===== src/rtl/mem_req_arb_if.sv =====
// Bundle of requester, rollback and memory-controller signals around mem_req_arb.
// The slave modport is the arbiter's view; master is the surrounding environment.
interface mem_req_arb_if;
    logic         rdy;
    logic         rb;

    logic         fc_valid;
    logic [31:0]  fc_addr;
    logic         fc_done;
    logic [127:0] fc_line;

    logic         ld_valid;
    logic [31:0]  ld_addr;
    logic [3:0]   ld_len;
    logic         ld_io_ok;
    logic         ld_done;
    logic [31:0]  ld_data;

    logic         st_valid;
    logic [31:0]  st_addr;
    logic [31:0]  st_data;
    logic [3:0]   st_len;
    logic         st_done;

    logic         mc_req_valid;
    logic [1:0]   mc_req_kind;
    logic [31:0]  mc_req_addr;
    logic [31:0]  mc_req_wdata;
    logic [3:0]   mc_req_len;
    logic         mc_req_abort;
    logic         mc_req_done;
    logic [127:0] mc_req_rdata;

    modport slave (
        input  rdy, rb,
        input  fc_valid, fc_addr,
        output fc_done, fc_line,
        input  ld_valid, ld_addr, ld_len, ld_io_ok,
        output ld_done, ld_data,
        input  st_valid, st_addr, st_data, st_len,
        output st_done,
        output mc_req_valid, mc_req_kind, mc_req_addr, mc_req_wdata, mc_req_len, mc_req_abort,
        input  mc_req_done, mc_req_rdata
    );

    modport master (
        output rdy, rb,
        output fc_valid, fc_addr,
        input  fc_done, fc_line,
        output ld_valid, ld_addr, ld_len, ld_io_ok,
        input  ld_done, ld_data,
        output st_valid, st_addr, st_data, st_len,
        input  st_done,
        input  mc_req_valid, mc_req_kind, mc_req_addr, mc_req_wdata, mc_req_len, mc_req_abort,
        output mc_req_done, mc_req_rdata
    );
endinterface


===== src/rtl/mem_req_arb.sv =====
// Store > load > fetch arbiter for the single RAM channel, with fetch starvation guard
// and load rollback abort. Optional macro ARB_IO_GUARD_EN holds IO loads until ld_io_ok.
//
// state   | meaning
// --------+---------------------------------------------------------------
// S_IDLE  | no request outstanding; arbitrate and latch the winner
// S_BUSY  | request held to the controller until mc_req_done or load rollback
// S_ABORT | one cycle after a load abort; controller done is ignored
module mem_req_arb #(
    parameter int STARVE_LIMIT = 8,
    parameter int CNT_W        = 4
) (
    input  logic          clk,
    input  logic          rst,
    mem_req_arb_if.slave  bus
);

    localparam logic [1:0]       KIND_FC   = 2'd0;
    localparam logic [1:0]       KIND_LD   = 2'd1;
    localparam logic [1:0]       KIND_ST   = 2'd2;
    localparam logic [CNT_W-1:0] CNT_LIMIT = CNT_W'(STARVE_LIMIT);
    localparam logic [CNT_W-1:0] CNT_MAX   = '1;

    typedef enum logic [1:0] {
        S_IDLE,
        S_BUSY,
        S_ABORT
    } state_t;

    state_t         r_state;
    logic [CNT_W-1:0] r_starve_cnt;

    logic           r_fc_done;
    logic [127:0]   r_fc_line;
    logic           r_ld_done;
    logic [31:0]    r_ld_data;
    logic           r_st_done;
    logic           r_mc_valid;
    logic [1:0]     r_mc_kind;
    logic [31:0]    r_mc_addr;
    logic [31:0]    r_mc_wdata;
    logic [3:0]     r_mc_len;
    logic           r_mc_abort;

    logic           w_fc_elig;
    logic           w_ld_elig;
    logic           w_st_elig;
    logic           w_force_fc;
    logic           w_gnt;
    logic [1:0]     w_gnt_kind;

    // A requester whose done is showing this cycle has not yet dropped valid.
    assign w_fc_elig = bus.fc_valid && !r_fc_done;
    assign w_st_elig = bus.st_valid && !r_st_done;

`ifdef ARB_IO_GUARD_EN
    logic w_ld_is_io;
    assign w_ld_is_io = (bus.ld_addr[17:16] == 2'b11);
    assign w_ld_elig  = bus.ld_valid && !r_ld_done && !bus.rb && (!w_ld_is_io || bus.ld_io_ok);
`else
    assign w_ld_elig  = bus.ld_valid && !r_ld_done && !bus.rb;
`endif

    assign w_force_fc = (r_starve_cnt >= CNT_LIMIT) && w_fc_elig;

    always_comb begin
        w_gnt      = 1'b0;
        w_gnt_kind = KIND_FC;
        if (w_force_fc) begin
            w_gnt      = 1'b1;
            w_gnt_kind = KIND_FC;
        end else if (w_st_elig) begin
            w_gnt      = 1'b1;
            w_gnt_kind = KIND_ST;
        end else if (w_ld_elig) begin
            w_gnt      = 1'b1;
            w_gnt_kind = KIND_LD;
        end else if (w_fc_elig) begin
            w_gnt      = 1'b1;
            w_gnt_kind = KIND_FC;
        end
    end

    always_ff @(posedge clk) begin
        if (rst) begin
            r_state      <= S_IDLE;
            r_starve_cnt <= '0;
            r_fc_done    <= 1'b0;
            r_fc_line    <= '0;
            r_ld_done    <= 1'b0;
            r_ld_data    <= '0;
            r_st_done    <= 1'b0;
            r_mc_valid   <= 1'b0;
            r_mc_kind    <= KIND_FC;
            r_mc_addr    <= '0;
            r_mc_wdata   <= '0;
            r_mc_len     <= '0;
            r_mc_abort   <= 1'b0;
        end else if (bus.rdy) begin
            r_fc_done  <= 1'b0;
            r_ld_done  <= 1'b0;
            r_st_done  <= 1'b0;
            r_mc_abort <= 1'b0;
            case (r_state)
                S_IDLE: begin
                    if (w_gnt) begin
                        r_mc_valid <= 1'b1;
                        r_mc_kind  <= w_gnt_kind;
                        r_state    <= S_BUSY;
                        case (w_gnt_kind)
                            KIND_ST: begin
                                r_mc_addr  <= bus.st_addr;
                                r_mc_wdata <= bus.st_data;
                                r_mc_len   <= bus.st_len;
                            end
                            KIND_LD: begin
                                r_mc_addr  <= bus.ld_addr;
                                r_mc_wdata <= '0;
                                r_mc_len   <= bus.ld_len;
                            end
                            default: begin
                                r_mc_addr  <= bus.fc_addr;
                                r_mc_wdata <= '0;
                                r_mc_len   <= 4'hF;
                            end
                        endcase
                        if (w_gnt_kind == KIND_FC) begin
                            r_starve_cnt <= '0;
                        end else if (bus.fc_valid && (r_starve_cnt != CNT_MAX)) begin
                            r_starve_cnt <= r_starve_cnt + 1'b1;
                        end
                    end
                end
                S_BUSY: begin
                    // Rollback wins over a coincident controller done for loads.
                    if (bus.rb && (r_mc_kind == KIND_LD)) begin
                        r_mc_valid <= 1'b0;
                        r_mc_abort <= 1'b1;
                        r_state    <= S_ABORT;
                    end else if (bus.mc_req_done) begin
                        r_mc_valid <= 1'b0;
                        r_state    <= S_IDLE;
                        case (r_mc_kind)
                            KIND_ST: r_st_done <= 1'b1;
                            KIND_LD: begin
                                r_ld_done <= 1'b1;
                                r_ld_data <= bus.mc_req_rdata[31:0];
                            end
                            default: begin
                                r_fc_done <= 1'b1;
                                r_fc_line <= bus.mc_req_rdata;
                            end
                        endcase
                    end
                end
                S_ABORT: begin
                    r_state <= S_IDLE;
                end
                default: begin
                    r_state <= S_IDLE;
                end
            endcase
        end
    end

    assign bus.fc_done      = r_fc_done;
    assign bus.fc_line      = r_fc_line;
    assign bus.ld_done      = r_ld_done;
    assign bus.ld_data      = r_ld_data;
    assign bus.st_done      = r_st_done;
    assign bus.mc_req_valid = r_mc_valid;
    assign bus.mc_req_kind  = r_mc_kind;
    assign bus.mc_req_addr  = r_mc_addr;
    assign bus.mc_req_wdata = r_mc_wdata;
    assign bus.mc_req_len   = r_mc_len;
    assign bus.mc_req_abort = r_mc_abort;

endmodule


===== src/flat_wrapper.sv =====
// flat-port wrapper written by rule: the top's interface ports become plain ports
module mem_req_arb_flat 
#(
    parameter int STARVE_LIMIT = 8,
    parameter int CNT_W        = 4
)
  (clk, rst, bus_rdy, bus_rb, bus_fc_valid, bus_fc_addr, bus_fc_done, bus_fc_line, bus_ld_valid, bus_ld_addr, bus_ld_len, bus_ld_io_ok, bus_ld_done, bus_ld_data, bus_st_valid, bus_st_addr, bus_st_data, bus_st_len, bus_st_done, bus_mc_req_valid, bus_mc_req_kind, bus_mc_req_addr, bus_mc_req_wdata, bus_mc_req_len, bus_mc_req_abort, bus_mc_req_done, bus_mc_req_rdata);
  mem_req_arb_if bus_i ();
  input  logic clk;
  input  logic rst;
  input wire logic [$bits(bus_i.rdy)-1:0] bus_rdy;
  input wire logic [$bits(bus_i.rb)-1:0] bus_rb;
  input wire logic [$bits(bus_i.fc_valid)-1:0] bus_fc_valid;
  input wire logic [$bits(bus_i.fc_addr)-1:0] bus_fc_addr;
  output wire logic [$bits(bus_i.fc_done)-1:0] bus_fc_done;
  output wire logic [$bits(bus_i.fc_line)-1:0] bus_fc_line;
  input wire logic [$bits(bus_i.ld_valid)-1:0] bus_ld_valid;
  input wire logic [$bits(bus_i.ld_addr)-1:0] bus_ld_addr;
  input wire logic [$bits(bus_i.ld_len)-1:0] bus_ld_len;
  input wire logic [$bits(bus_i.ld_io_ok)-1:0] bus_ld_io_ok;
  output wire logic [$bits(bus_i.ld_done)-1:0] bus_ld_done;
  output wire logic [$bits(bus_i.ld_data)-1:0] bus_ld_data;
  input wire logic [$bits(bus_i.st_valid)-1:0] bus_st_valid;
  input wire logic [$bits(bus_i.st_addr)-1:0] bus_st_addr;
  input wire logic [$bits(bus_i.st_data)-1:0] bus_st_data;
  input wire logic [$bits(bus_i.st_len)-1:0] bus_st_len;
  output wire logic [$bits(bus_i.st_done)-1:0] bus_st_done;
  output wire logic [$bits(bus_i.mc_req_valid)-1:0] bus_mc_req_valid;
  output wire logic [$bits(bus_i.mc_req_kind)-1:0] bus_mc_req_kind;
  output wire logic [$bits(bus_i.mc_req_addr)-1:0] bus_mc_req_addr;
  output wire logic [$bits(bus_i.mc_req_wdata)-1:0] bus_mc_req_wdata;
  output wire logic [$bits(bus_i.mc_req_len)-1:0] bus_mc_req_len;
  output wire logic [$bits(bus_i.mc_req_abort)-1:0] bus_mc_req_abort;
  input wire logic [$bits(bus_i.mc_req_done)-1:0] bus_mc_req_done;
  input wire logic [$bits(bus_i.mc_req_rdata)-1:0] bus_mc_req_rdata;
  assign bus_i.rdy = bus_rdy;
  assign bus_i.rb = bus_rb;
  assign bus_i.fc_valid = bus_fc_valid;
  assign bus_i.fc_addr = bus_fc_addr;
  assign bus_fc_done = bus_i.fc_done;
  assign bus_fc_line = bus_i.fc_line;
  assign bus_i.ld_valid = bus_ld_valid;
  assign bus_i.ld_addr = bus_ld_addr;
  assign bus_i.ld_len = bus_ld_len;
  assign bus_i.ld_io_ok = bus_ld_io_ok;
  assign bus_ld_done = bus_i.ld_done;
  assign bus_ld_data = bus_i.ld_data;
  assign bus_i.st_valid = bus_st_valid;
  assign bus_i.st_addr = bus_st_addr;
  assign bus_i.st_data = bus_st_data;
  assign bus_i.st_len = bus_st_len;
  assign bus_st_done = bus_i.st_done;
  assign bus_mc_req_valid = bus_i.mc_req_valid;
  assign bus_mc_req_kind = bus_i.mc_req_kind;
  assign bus_mc_req_addr = bus_i.mc_req_addr;
  assign bus_mc_req_wdata = bus_i.mc_req_wdata;
  assign bus_mc_req_len = bus_i.mc_req_len;
  assign bus_mc_req_abort = bus_i.mc_req_abort;
  assign bus_i.mc_req_done = bus_mc_req_done;
  assign bus_i.mc_req_rdata = bus_mc_req_rdata;
  mem_req_arb #(.STARVE_LIMIT(STARVE_LIMIT), .CNT_W(CNT_W)) u_core (.clk(clk), .rst(rst), .bus(bus_i));
endmodule

===== config.mk =====
export PLATFORM = ihp-sg13g2
export DESIGN_NAME = mem_req_arb_flat
export DESIGN_NICKNAME = d
export VERILOG_FILES = /design/src/rtl/mem_req_arb_if.sv /design/src/rtl/mem_req_arb.sv /design/src/flat_wrapper.sv
export SDC_FILE = /design/constraint.sdc
export NUM_CORES = 1
export LEC_CHECK = 0
export BUFFER_PORTS_ARGS = -buffer_cell sg13g2_buf_2
export CAP_MARGIN = 20
export CORE_ASPECT_RATIO = 1.5
export CORE_MARGIN = 20
export CORE_UTILIZATION = 51
export DETAILED_ROUTE_END_ITERATION = 16
export PLACE_DENSITY = 0.81
export SYNTH_ARGS = -nofsm -noshare
export SYNTH_HDL_FRONTEND = slang
export SYNTH_SLANG_ARGS = --single-unit

===== constraint.sdc =====
create_clock -name clk -period 1.2 [get_ports clk]
set_input_delay 0.12 -clock clk [delete_from_list [all_inputs] [get_ports clk]]
set_output_delay 0.12 -clock clk [all_outputs]
set_load 0.05 [all_outputs]

# After elaboration in Yosys (flattened, before gate mapping)
# Cells that the tools add are included.
# word_totals
latch_bits	0
regBits	241
ram_bits	0
out_inout_bits	235
mem_count	0
rom_bits	0
# op_classes
shift	0
n_mul	0
muxes	34
n_div	0
reduce_logical	22
n_eq_ne	8
n_lt_le_gt_ge	1
add_sub_neg	1
n_bitwise	2
# op_table
op	n
$pmux 32 s2	1
$mux 32	1
$mux 1	22
$mux 2	5
$reduce_and 5->1	2
$mux 4	2
$pmux 4 s2	1
$reduce_and 4->1	2
$logic_and 1x1->1	7
$eq 2x1->1 const B	3
$reduce_and 3->1	2
$add 4x1->4 const B	1
$eq 2x2->1 const B	2
$ge 4x4->1 const B	1
$logic_not 1->1	4
$logic_not 2->1	2
$ne 4x4->1 const B	1
$pmux 2 s2	1
$reduce_bool 2->1	2
$ne 3x2->1 const B	1
$ne 2x1->1 const B	1
$not 1->1	2
$pmux 1 s2	1
$reduce_or 2->1	1

# Logic depth before layout (Yosys ltp)
# Gate-level depths: netlist of the first run.
# depth
ltp_word	9
ltp_mapped	9
mapped_depth_nobuf	5

# Least setup slack after synthesis of the first run
# No wires, ideal clock.
# synth_path
path_type	register -> register
start	register u_core.r_st_done, in the netlist u_core.bus.st_done
end	register u_core.r_mc_addr[10], in the netlist u_core.bus.mc_req_addr[10]
path_slack_ns	-0.057
stages_incl_launch_ff	9
t_arrival_ns	1.131
setup_time_ns	0.127
period_less_slack_ns	1.257
t_required_ns	1.073
cell_sequence	dfrbpq_1 nor2b_1 buf_8 a21o_2 o21ai_1 buf_4 nand2_2 buf_8 o21ai_1
# synth_via
elab_chain_len	6
word_cells_on_any_way	10
classes_between	eq/ne: 2; mux: 5; reduce/logical: 3
# synth_lines
element	line_no	rtl
start, declared	mem_req_arb.sv:37	logic r_st_done;
start signal, assigned	mem_req_arb.sv:92	r_st_done <= 1'b0;
start signal, assigned	mem_req_arb.sv:102	r_st_done <= 1'b0;
start signal, assigned	mem_req_arb.sv:144	KIND_ST: r_st_done <= 1'b1;
$logic_not 1->1 *	mem_req_arb.sv:54	assign w_st_elig = bus.st_valid && !r_st_done;
$logic_and 1x1->1 *	mem_req_arb.sv:54	
$mux 2	mem_req_arb.sv:72	end else if (w_st_elig) begin
$mux 2	mem_req_arb.sv:69	if (w_force_fc) begin
$eq 2x1->1 or $eq 2x2->1 (tied branches)	mem_req_arb.sv:110	case (w_gnt_kind)
$pmux 32 s2	mem_req_arb.sv:110	
end signal, assigned	mem_req_arb.sv:112	r_mc_addr <= bus.st_addr;
end signal, assigned	mem_req_arb.sv:117	r_mc_addr <= bus.ld_addr;
end signal, assigned	mem_req_arb.sv:122	r_mc_addr <= bus.fc_addr;
end, declared	mem_req_arb.sv:40	logic [31:0] r_mc_addr;
# Every way passes the cells marked *; elsewhere a longest branch is shown, timed or not.
# A chain may end at the register's enable or synchronous reset.

# Worst setup path after layout of the first run
# layout_path
start	register u_core.r_state[1]
end	register u_core.r_fc_line[89], in the netlist u_core.bus.fc_line[89]
# layout_via
elab_chain_len	2
# layout_lines
element	line_no	rtl
start, declared	mem_req_arb.sv:30	state_t r_state;
start signal, assigned	mem_req_arb.sv:86	r_state <= S_IDLE;
start signal, assigned	mem_req_arb.sv:109	r_state <= S_BUSY;
start signal, assigned	mem_req_arb.sv:139	r_state <= S_ABORT;
$eq 2x1->1	mem_req_arb.sv:104	case (r_state)
$reduce_and 5->1 (no line)	n/a	
end signal, assigned	mem_req_arb.sv:151	r_fc_line <= bus.mc_req_rdata;
end, declared	mem_req_arb.sv:34	logic [127:0] r_fc_line;
# No other way between the ends.

==> results.cfg, run 1 <==
[floorplan]
std_cell_rows = 65
die_h_um = 292
die-area_mm2 = 0.0607
die_x_um = 208
initial_core_util_pct = 52.5
io_pins = 508
design.core.area_mm2 = 0.0412
nWellTaps = 0

[logic_synthesis]
synthTopCellsByArea = dfrbpq_1, nand2_1, a21oi_2
ys_ff_latch = 241
synth-main-ff-cell = dfrbpq_1
yosysSeqAreaShare_pct = 54.7
synth_area_leader_cell = dfrbpq_1
yosysWarnings = 1
synth_top_area_share_pct = 54.7
syn_inst = 1190
synth_cell_type_count = 32
netlist_area_mm2 = 0.0216
synth.avg_cell_area_um2 = 18.1

[cts]
ctsHtreeMaxLevel = 3
clkSinkCount = 241
clockBufferDepth = 3
clk_pin_slew_worst_paths_ns = 0.03
root_buffer = buf_8
cts_made_buffers = 40
insertion_delay_ns = 0.29
cts_tree = done

[critical_path]
path_max_fanout = 7
start_kind = flip-flop
critPathCaptureType = flip-flop
required_ns = 1.35
reg2regPathDepth = 8
criticalPathCategory = flip-flop to flip-flop
critPathArrivalTime_ns = 1.35

[final_layout]
n_fill_cell = 1369
drive_above_1_share_pct = 42.6
postLayoutCoreUtil_pct = 80.7
antennaDiodeCount = 0
fin_nets = 2493
syn2layout_area_growth_pct = 53.9

[pwr]
switchingPower_w = 0.00391
p_total_w = 0.0206
clkPwrFrac_pct = 34.0
irDropWorstVdd_mv = 8.91
combPwrFrac_pct = 11.3
power.share.sequential_pct = 54.7
powerDensity_mw_per_mm2 = 621
cellLeakagePower_nw = 844
switching_share_pct = 18.9
p_int_w = 0.0167

[timing]
slew_viol_final = 0
drv_fanout = 0
hold_violations = 0
setup_viol = 0
fin_crit_ns = 1.20
finClkSkew_ns = 0.00835
fmax_mhz = 834
grt_setup_unrepaired = yes
hold_slack_ns = 0.0273
slew_headroom_pct = 88.1
fin_crit_sh_pct = 100
tightest_slew_ns = 0.298

[detailed_routing]
ant_nets = 0
remaining_drc_errors = 0
dr.pass1.iters = 4
drt_iter0_drc = 1388
wl_per_cell_um = 34.0
via_count = 13281
routed_wl_um = 75600
vias_per_cell = 5.98

[global_route]
grt_pass1_wl_um = 98100
grtUsageTotal_pct = 14.4
grt_max_degree = 9
overflow = 0
first_global_vias = 12424
antenna_found_initial = 0

[hold_path]
min_path_cells = 3
hp-class = input port to flip-flop

[run_status]
outcome = completed

[flow_run]
maxCapViolCount = 0

[placed_design]
gp_congestion = 0.627
io_buffers = 506
hpwl_um = 49000
routing by layer:
| metal | track usage (%) | wire [um] | vias up |
|---|---|---|---|
| Metal5 | 0 | 60 | - |
| Metal4 | 1.04 | 6420 | 10 |
| Metal3 | 21.8 | 32000 | 833 |
| Metal2 | 36.4 | 37100 | 6431 |
| Metal1 | - | - | 6007 |
cells in the final DEF, fill, tap and decap left out, drive strengths merged, types with 20 or more instances in the layout:
| cell type | instances |
|---|---|
| dfrbpq | 241 |
| o21ai | 64 |
| nand3 | 34 |
| nand2 | 401 |
| a221oi | 20 |
| inv | 21 |
| buf | 746 |
| dlygate4sd3 | 143 |
| a21oi | 227 |
| tiehi | 241 |
worst paths after layout:
| check | slack, ns | end | startpoint |
|---|---|---|---|
| hold reg to reg | 0.29 | u_core.bus.mc_req_wdata[26] | u_core.bus.mc_req_wdata[26] |
| setup / recovery | 0.0006 | u_core.bus.fc_line[89] | u_core.r_state[1] |
| setup reg to reg | 0.0006 | u_core.bus.fc_line[89] | u_core.r_state[1] |
| hold / removal | 0.03 | u_core.bus.mc_req_wdata[26] | bus_st_data[26] |
through the flow:
step                      TNS [ns]  setup WS, ns  cells  instance area [um2]
after floorplan                  0        0.0261   1430                23300
after global placement       -2.33       -0.0616   2022                28400
after detailed placement     -3.85       -0.0769   2023                28400
after CTS                        0      0.000813   2204                32400
after global routing         -1.67       -0.0647   2221                33200
final                            0      0.000551   2221                33200
Yosys cell counts (2+ instances only):
cell type / count
nand2_1: 280
nor2_1: 13
o21ai_1: 64
nand2_2: 121
nor2b_2: 2
nand4_1: 2
inv_1: 19
a21o_1: 11
nor3_2: 2
a221oi_1: 20
a21oi_1: 126
dfrbpq_1: 241
buf_4: 13
nand3_1: 34
buf_1: 38
or2_1: 2
nor2b_1: 5
nor2_2: 3
a22oi_1: 19
a21oi_2: 101
nand2b_1: 9
and2_1: 3
or3_1: 6
buf_8: 19
buf_2: 16
and4_1: 2
nor4_1: 2
buf_16: 13
registers in the layout, indices dropped and copies added, names as in the netlist:
register,count
u_core.bus.mc_req_valid,1
u_core.r_starve_cnt,4
u_core.r_state,2
u_core.bus.mc_req_kind,2
u_core.bus.fc_line,128
u_core.bus.ld_done,1
u_core.bus.ld_data,32
u_core.bus.mc_req_len,4
u_core.bus.st_done,1
u_core.bus.fc_done,1
u_core.bus.mc_req_addr,32
u_core.bus.mc_req_wdata,32
u_core.bus.mc_req_abort,1
worst max-delay path, cell delays in order (launching register included):
cell      delay [ns]
dfrbpq_2        0.18
nor2b_2         0.06
nand3_1         0.15
or3_2           0.22
buf_8           0.11
buf_16          0.09
buf_4           0.10
nand2_1         0.08
a21oi_2         0.07
power by group through the flow:
stage	clock network (W)	registers [W]	logic, W
finish	0.00702	0.0113	0.00233
global route	0.00728	0.0113	0.00245
CTS	0.00694	0.0113	0.00211
detailed placement	0	0.0114	0.00182
global placement	0	0.0114	0.00179
floorplan	0	0.0117	0.000692
cell type report:
type | instances | area, um2 | share of cell area, %
repair buffers | 847 | 9610 | 28.9
inverters | 20 | 111 | 0.333
clock inverters | 1 | 5.44 | 0.0164
multi-input cells | 829 | 8230 | 24.8
clock buffers | 42 | 1710 | 5.14
tie cells | 241 | 1750 | 5.26
flip-flops and latches | 241 | 11800 | 35.6
repair_timing:
| item | 4_1_cts | 5_1_grt |
|---|---|---|
| setup buffers | 0 | 14 |
| pin swaps | 1 | 22 |
| resized for setup | 2 | 110 |
| setup endpoints to repair | 96 | 197 |
| hold endpoints to repair | 148 | 6 |
| hold buffers | 138 | 5 |
cell families after synthesis:
family / synth area share (%)
compound gates: 17.8
buf+inv: 8.14
flops: 54.7
other cells: 0.0336
simple gates: 19.4
No activity file was read; power rests on OpenSTA's default activity.
==> inputs of run 2 (changes only) <==
- CAP_MARGIN: 20 -> not set
- CORE_MARGIN: 20 -> 18
==> results.cfg, run 2 (synthesis gave the netlist of run 1 again) <==
[placed_design]
gp_congestion = 0.636
place_area_mm2 = 0.0284
hpwl_um = 47400
io_buffers = 506

[cts]
insertion_delay_ns = 0.29
clockBufferDepth = 3
clk_pin_slew_worst_paths_ns = 0.03
clkSinkCount = 241
cts_made_buffers = 40
root_buffer = buf_8
ctsHtreeMaxLevel = 3
cts_tree = done

[global_route]
grtUsageTotal_pct = 15.0
overflow = 0
antenna_found_initial = 0
first_global_vias = 12541
grt_pass1_wl_um = 99900
grt_max_degree = 9

[critical_path]
start_kind = flip-flop
critPathCaptureType = flip-flop
required_ns = 1.36
path_cells = nor2b_2 > nand3_1 > or3_2 > buf_2 > buf_8 > buf_2 > nand2_1 > a21oi_2
criticalPathCategory = flip-flop to flip-flop
slowest_stage = or3_2
r2r_slack_ns = -0.02
slowest_delay_ns = 0.25
cp_common_cell = buf_2
path_max_fanout = 6
critPathArrivalTime_ns = 1.38
critical-path-top-delay-family = simple AND/OR/NAND/NOR gates
crit_buf_inv = 3

[floorplan]
initial_core_util_pct = 51.7
die_x_um = 204
die_h_um = 288
design.core.area_mm2 = 0.0418
die-area_mm2 = 0.0588
nWellTaps = 0
io_pins = 508
std_cell_rows = 66

[pwr]
combPwrFrac_pct = 11.3
irDropWorstVdd_mv = 14.3
cellLeakagePower_nw = 879
p_int_w = 0.0167
switchingPower_w = 0.00390
clkPwrFrac_pct = 34.0
power.share.sequential_pct = 54.7
switching_share_pct = 18.9
powerDensity_mw_per_mm2 = 620
p_total_w = 0.0206

[detailed_routing]
dr.pass1.iters = 5
wl_metal4_um = 6030
drt_iter0_drc = 1271
ant_nets = 0
dr_wl_metal3_um = 30500
remaining_drc_errors = 0
routed_wl_um = 73300
via_count = 13254
top_layer = Metal5
vias_per_cell = 5.93
wl_metal2_um = 36700
wl_per_cell_um = 32.8

[final_layout]
fin_nets = 2508
largest_reg_flops = 128
postLayoutCoreUtil_pct = 79.6
mostFrequentLayoutCells = buf_2, nand2_1, tiehi
drive_above_1_share_pct = 41.7
final_area_mm2 = 0.0333
antennaDiodeCount = 0
final_common_cell = buf_2
syn2layout_area_growth_pct = 54.2

[timing]
setup_viol = 8
slew_headroom_pct = 88.9
hold_slack_ns = 0.0316
fmax_mhz = 821
fin_crit_sh_pct = 102
drv_fanout = 0
slew_viol_final = 0
fin_ws_ns = -0.0186
tightest_slew_ns = 0.279
hold_violations = 0
fin_crit_ns = 1.22
grt_setup_unrepaired = yes
finClkSkew_ns = 0.00904

[hold_path]
hp-class = input port to flip-flop

[run_status]
violations = setup timing
outcome = finished, violations left

[flow_run]
maxCapViolCount = 0
==> run 2: routing by layer <==
metal | up-vias | track usage [%]
Metal1 | 6048 | -
Metal2 | 6378 | 38.9
Metal3 | 812 | 22.2
Metal4 | 16 | 0.694
Metal5 | - | 0
==> run 2: tightest hold or removal path, delay by kind of cell <==
kind | cells | cell delay [ns]
AO/OA/AOI/OAI | 1 | 0.06
buffers and inverters | 1 | 0.06
AND/OR/NAND/NOR | 1 | 0.04
==> run 2: layout make-up <==
cell class | instances | area, um2
Clock buffer | 42 | 1710
Clock inverter | 1 | 5.44
Fill cell | 1437 | 8510
Inverter | 20 | 111
Multi-Input combinational cell | 829 | 8200
Sequential cell | 241 | 11800
Tie cell | 241 | 1750
Timing Repair Buffer | 862 | 9690
==> run 2: final timing paths <==
check | from | to | cells after the start
hold / removal | bus_st_data[29] | u_core.bus.mc_req_wdata[29] | 3
hold reg to reg | u_core.bus.mc_req_wdata[16] | u_core.bus.mc_req_wdata[16] | 2
setup / recovery | u_core.r_state[1] | u_core.bus.fc_line[86] | 8
setup reg to reg | u_core.r_state[1] | u_core.bus.fc_line[86] | 8
==> run 2: timing repair <==
action                                 in CTS  in global routing
setup endpoints to repair                 116                218
gates cloned                                0                  0
pin swaps                                   2                 29
setup buffers                               1                 20
gates resized for setup                    12                 84
hold buffers                              144                  5
endpoints found under the hold margin     150                  5
==> run 2: metrics by stage <==
step | std cells | setup WS, ns | setup TNS (ns)
2_1_floorplan | 1430 | 0.0261 | 0
3_3_place_gp | 2025 | -0.0801 | -5.28
3_5_place_dp | 2025 | -0.147 | -9.57
4_1_cts | 2213 | 0.00551 | 0
5_1_grt | 2236 | -0.0916 | -4.00
6_report | 2236 | -0.0186 | -0.0717
==> run 2: power groups by stage <==
stage                     sequential, W  combinational, W  clock (W)
final                            0.0113           0.00232    0.00701
after global routing             0.0113           0.00244    0.00731
after CTS                        0.0113           0.00213    0.00694
after detailed placement         0.0114           0.00181          0
after global placement           0.0114           0.00179          0
after floorplan                  0.0117          0.000692          0
==> inputs of run 3 (changes only) <==
- RECOVER_POWER: not set -> 100
==> results.cfg, run 3 (synthesis gave the netlist of run 1 again) <==
[global_route]
grt_pass1_wl_um = 99900
antenna_found_initial = 0
grtUsageTotal_pct = 15.0
overflow = 0
first_global_vias = 12541
grt_max_degree = 9

[detailed_routing]
vias_per_cell = 5.91
wl_per_cell_um = 32.8
remaining_drc_errors = 0
ant_nets = 0
drt_iter0_drc = 1236
routed_wl_um = 73300
dr.pass1.iters = 5
via_count = 13204

[placed_design]
dpl.cell_count = 2025
io_buffers = 506
gp_congestion = 0.636
hpwl_um = 47400
pre_cts_ws_ns = -0.147

[final_layout]
seqCellArea_mm2 = 0.0118
antennaDiodeCount = 0
syn2layout_area_growth_pct = 52.2
mostFrequentLayoutCells = buf_1, buf_2, nand2_1
multi_input_area_mm2 = 0.00820
n_fill_cell = 1598
final_common_cell = buf_1
layoutNonFillerInstCount = 2236
drive_above_1_share_pct = 31.3
largest_reg_flops = 128
fin_nets = 2508

[timing]
hold_violations = 0
grt_setup_unrepaired = yes
drv_fanout = 0
finClkSkew_ns = 0.00857
fin_ws_ns = -0.0230
setup_viol = 14
hold_slack_ns = 0.0298
tightest_slew_ns = 0.285
slew_viol_final = 0
fin_crit_ns = 1.22
fmax_mhz = 818
fin_crit_sh_pct = 102
slew_headroom_pct = 88.7

[critical_path]
crit_buf_inv = 3
required_ns = 1.36
critPathCaptureType = flip-flop
critPathArrivalTime_ns = 1.38
criticalPathCategory = flip-flop to flip-flop
critical-path-top-delay-family = simple AND/OR/NAND/NOR gates
path_cells = nor2b_2 > nand3_1 > or3_2 > buf_2 > buf_8 > buf_2 > nand2_1 > a21oi_2
cp_common_cell = buf_2
path_max_fanout = 6
slowest_delay_ns = 0.25
start_kind = flip-flop
slowest_stage = or3_2

[run_status]
violations = setup timing
outcome = finished, violations left

[cts]
clockBufferDepth = 3
cts_tree = done
clk_pin_slew_worst_paths_ns = 0.03
cts_made_buffers = 40
root_buffer = buf_8
clkSinkCount = 241
ctsHtreeMaxLevel = 3
insertion_delay_ns = 0.29

[pwr]
power.share.sequential_pct = 54.8
p_total_w = 0.0206
p_int_w = 0.0167
switchingPower_w = 0.00390
clkPwrFrac_pct = 34.1
irDropWorstVdd_mv = 15.4
powerDensity_mw_per_mm2 = 626
cellLeakagePower_nw = 868
switching_share_pct = 18.9
combPwrFrac_pct = 11.1

[flow_run]
maxCapViolCount = 0

[floorplan]
std_cell_rows = 66
die_h_um = 288
io_pins = 508
die_x_um = 204
design.core.area_mm2 = 0.0418
die-area_mm2 = 0.0588
nWellTaps = 0
initial_core_util_pct = 51.7

[hold_path]
hp-class = input port to flip-flop
[run 3: cell types whose count changed in the layout (fill, tap and decap cells not counted)]
cell	delta
buf_2	-233
buf_1	+233
[run 3: layer usage]
metal   global-route usage (%)  vias to the layer above  routed length [um]
Metal4                   0.694                       12                5720
Metal3                    22.2                      800               30600
Metal2                    38.9                     6350               36900
Metal5                       0                        -                 138
Metal1                       -                     6042                   -
[run 3: power groups by stage]
stage / sequential, W / clock (W) / combinational, W
finish: 0.0113 / 0.00702 / 0.00227
CTS: 0.0113 / 0.00694 / 0.00213
global route: 0.0113 / 0.00731 / 0.00239
global placement: 0.0114 / 0 / 0.00179
floorplan: 0.0117 / 0 / 0.000692
detailed placement: 0.0114 / 0 / 0.00181
[run 3: worst min-delay path: cells and delay by family]
kind | cells | cell delay [ns]
AO/OA/AOI/OAI | 1 | 0.05
buffers and inverters | 1 | 0.07
AND/OR/NAND/NOR | 1 | 0.04
[run 3: final cells by class]
type | count | share of cell area (%)
Inverter | 20 | 0.337
Clock buffer | 42 | 5.20
Multi-Input combinational cell | 829 | 25.0
Timing Repair Buffer | 862 | 28.2
Tie cell | 241 | 5.32
Clock inverter | 1 | 0.0166
Sequential cell | 241 | 36.0
[run 3: timing repair]
action	in CTS	in global routing
resized for setup	12	84
setup endpoints to repair	116	218
pin swaps	2	29
hold buffers	144	5
setup buffers	1	20
endpoints found under the hold margin	150	5
[run 3: through the flow]
step / utilization, % / setup TNS [ns] / area [um2]
after CTS: 77.8 / 0 / 32500
after floorplan: - / 0 / 23300
after global placement: 68.0 / -5.28 / 28400
after detailed placement: 68.0 / -9.57 / 28400
final: 78.6 / -0.125 / 32900
after global routing: 78.6 / -4.00 / 32900
[run 3: worst paths after layout]
path,from,endpoint,slack (ns),depth (start not counted)
max,u_core.r_state[1],u_core.bus.fc_line[86],-0.02,8
min,bus_mc_req_rdata[0],u_core.bus.ld_data[0],0.03,3
max reg2reg,u_core.r_state[1],u_core.bus.fc_line[86],-0.02,8
min reg2reg,u_core.bus.mc_req_wdata[16],u_core.bus.mc_req_wdata[16],0.29,2
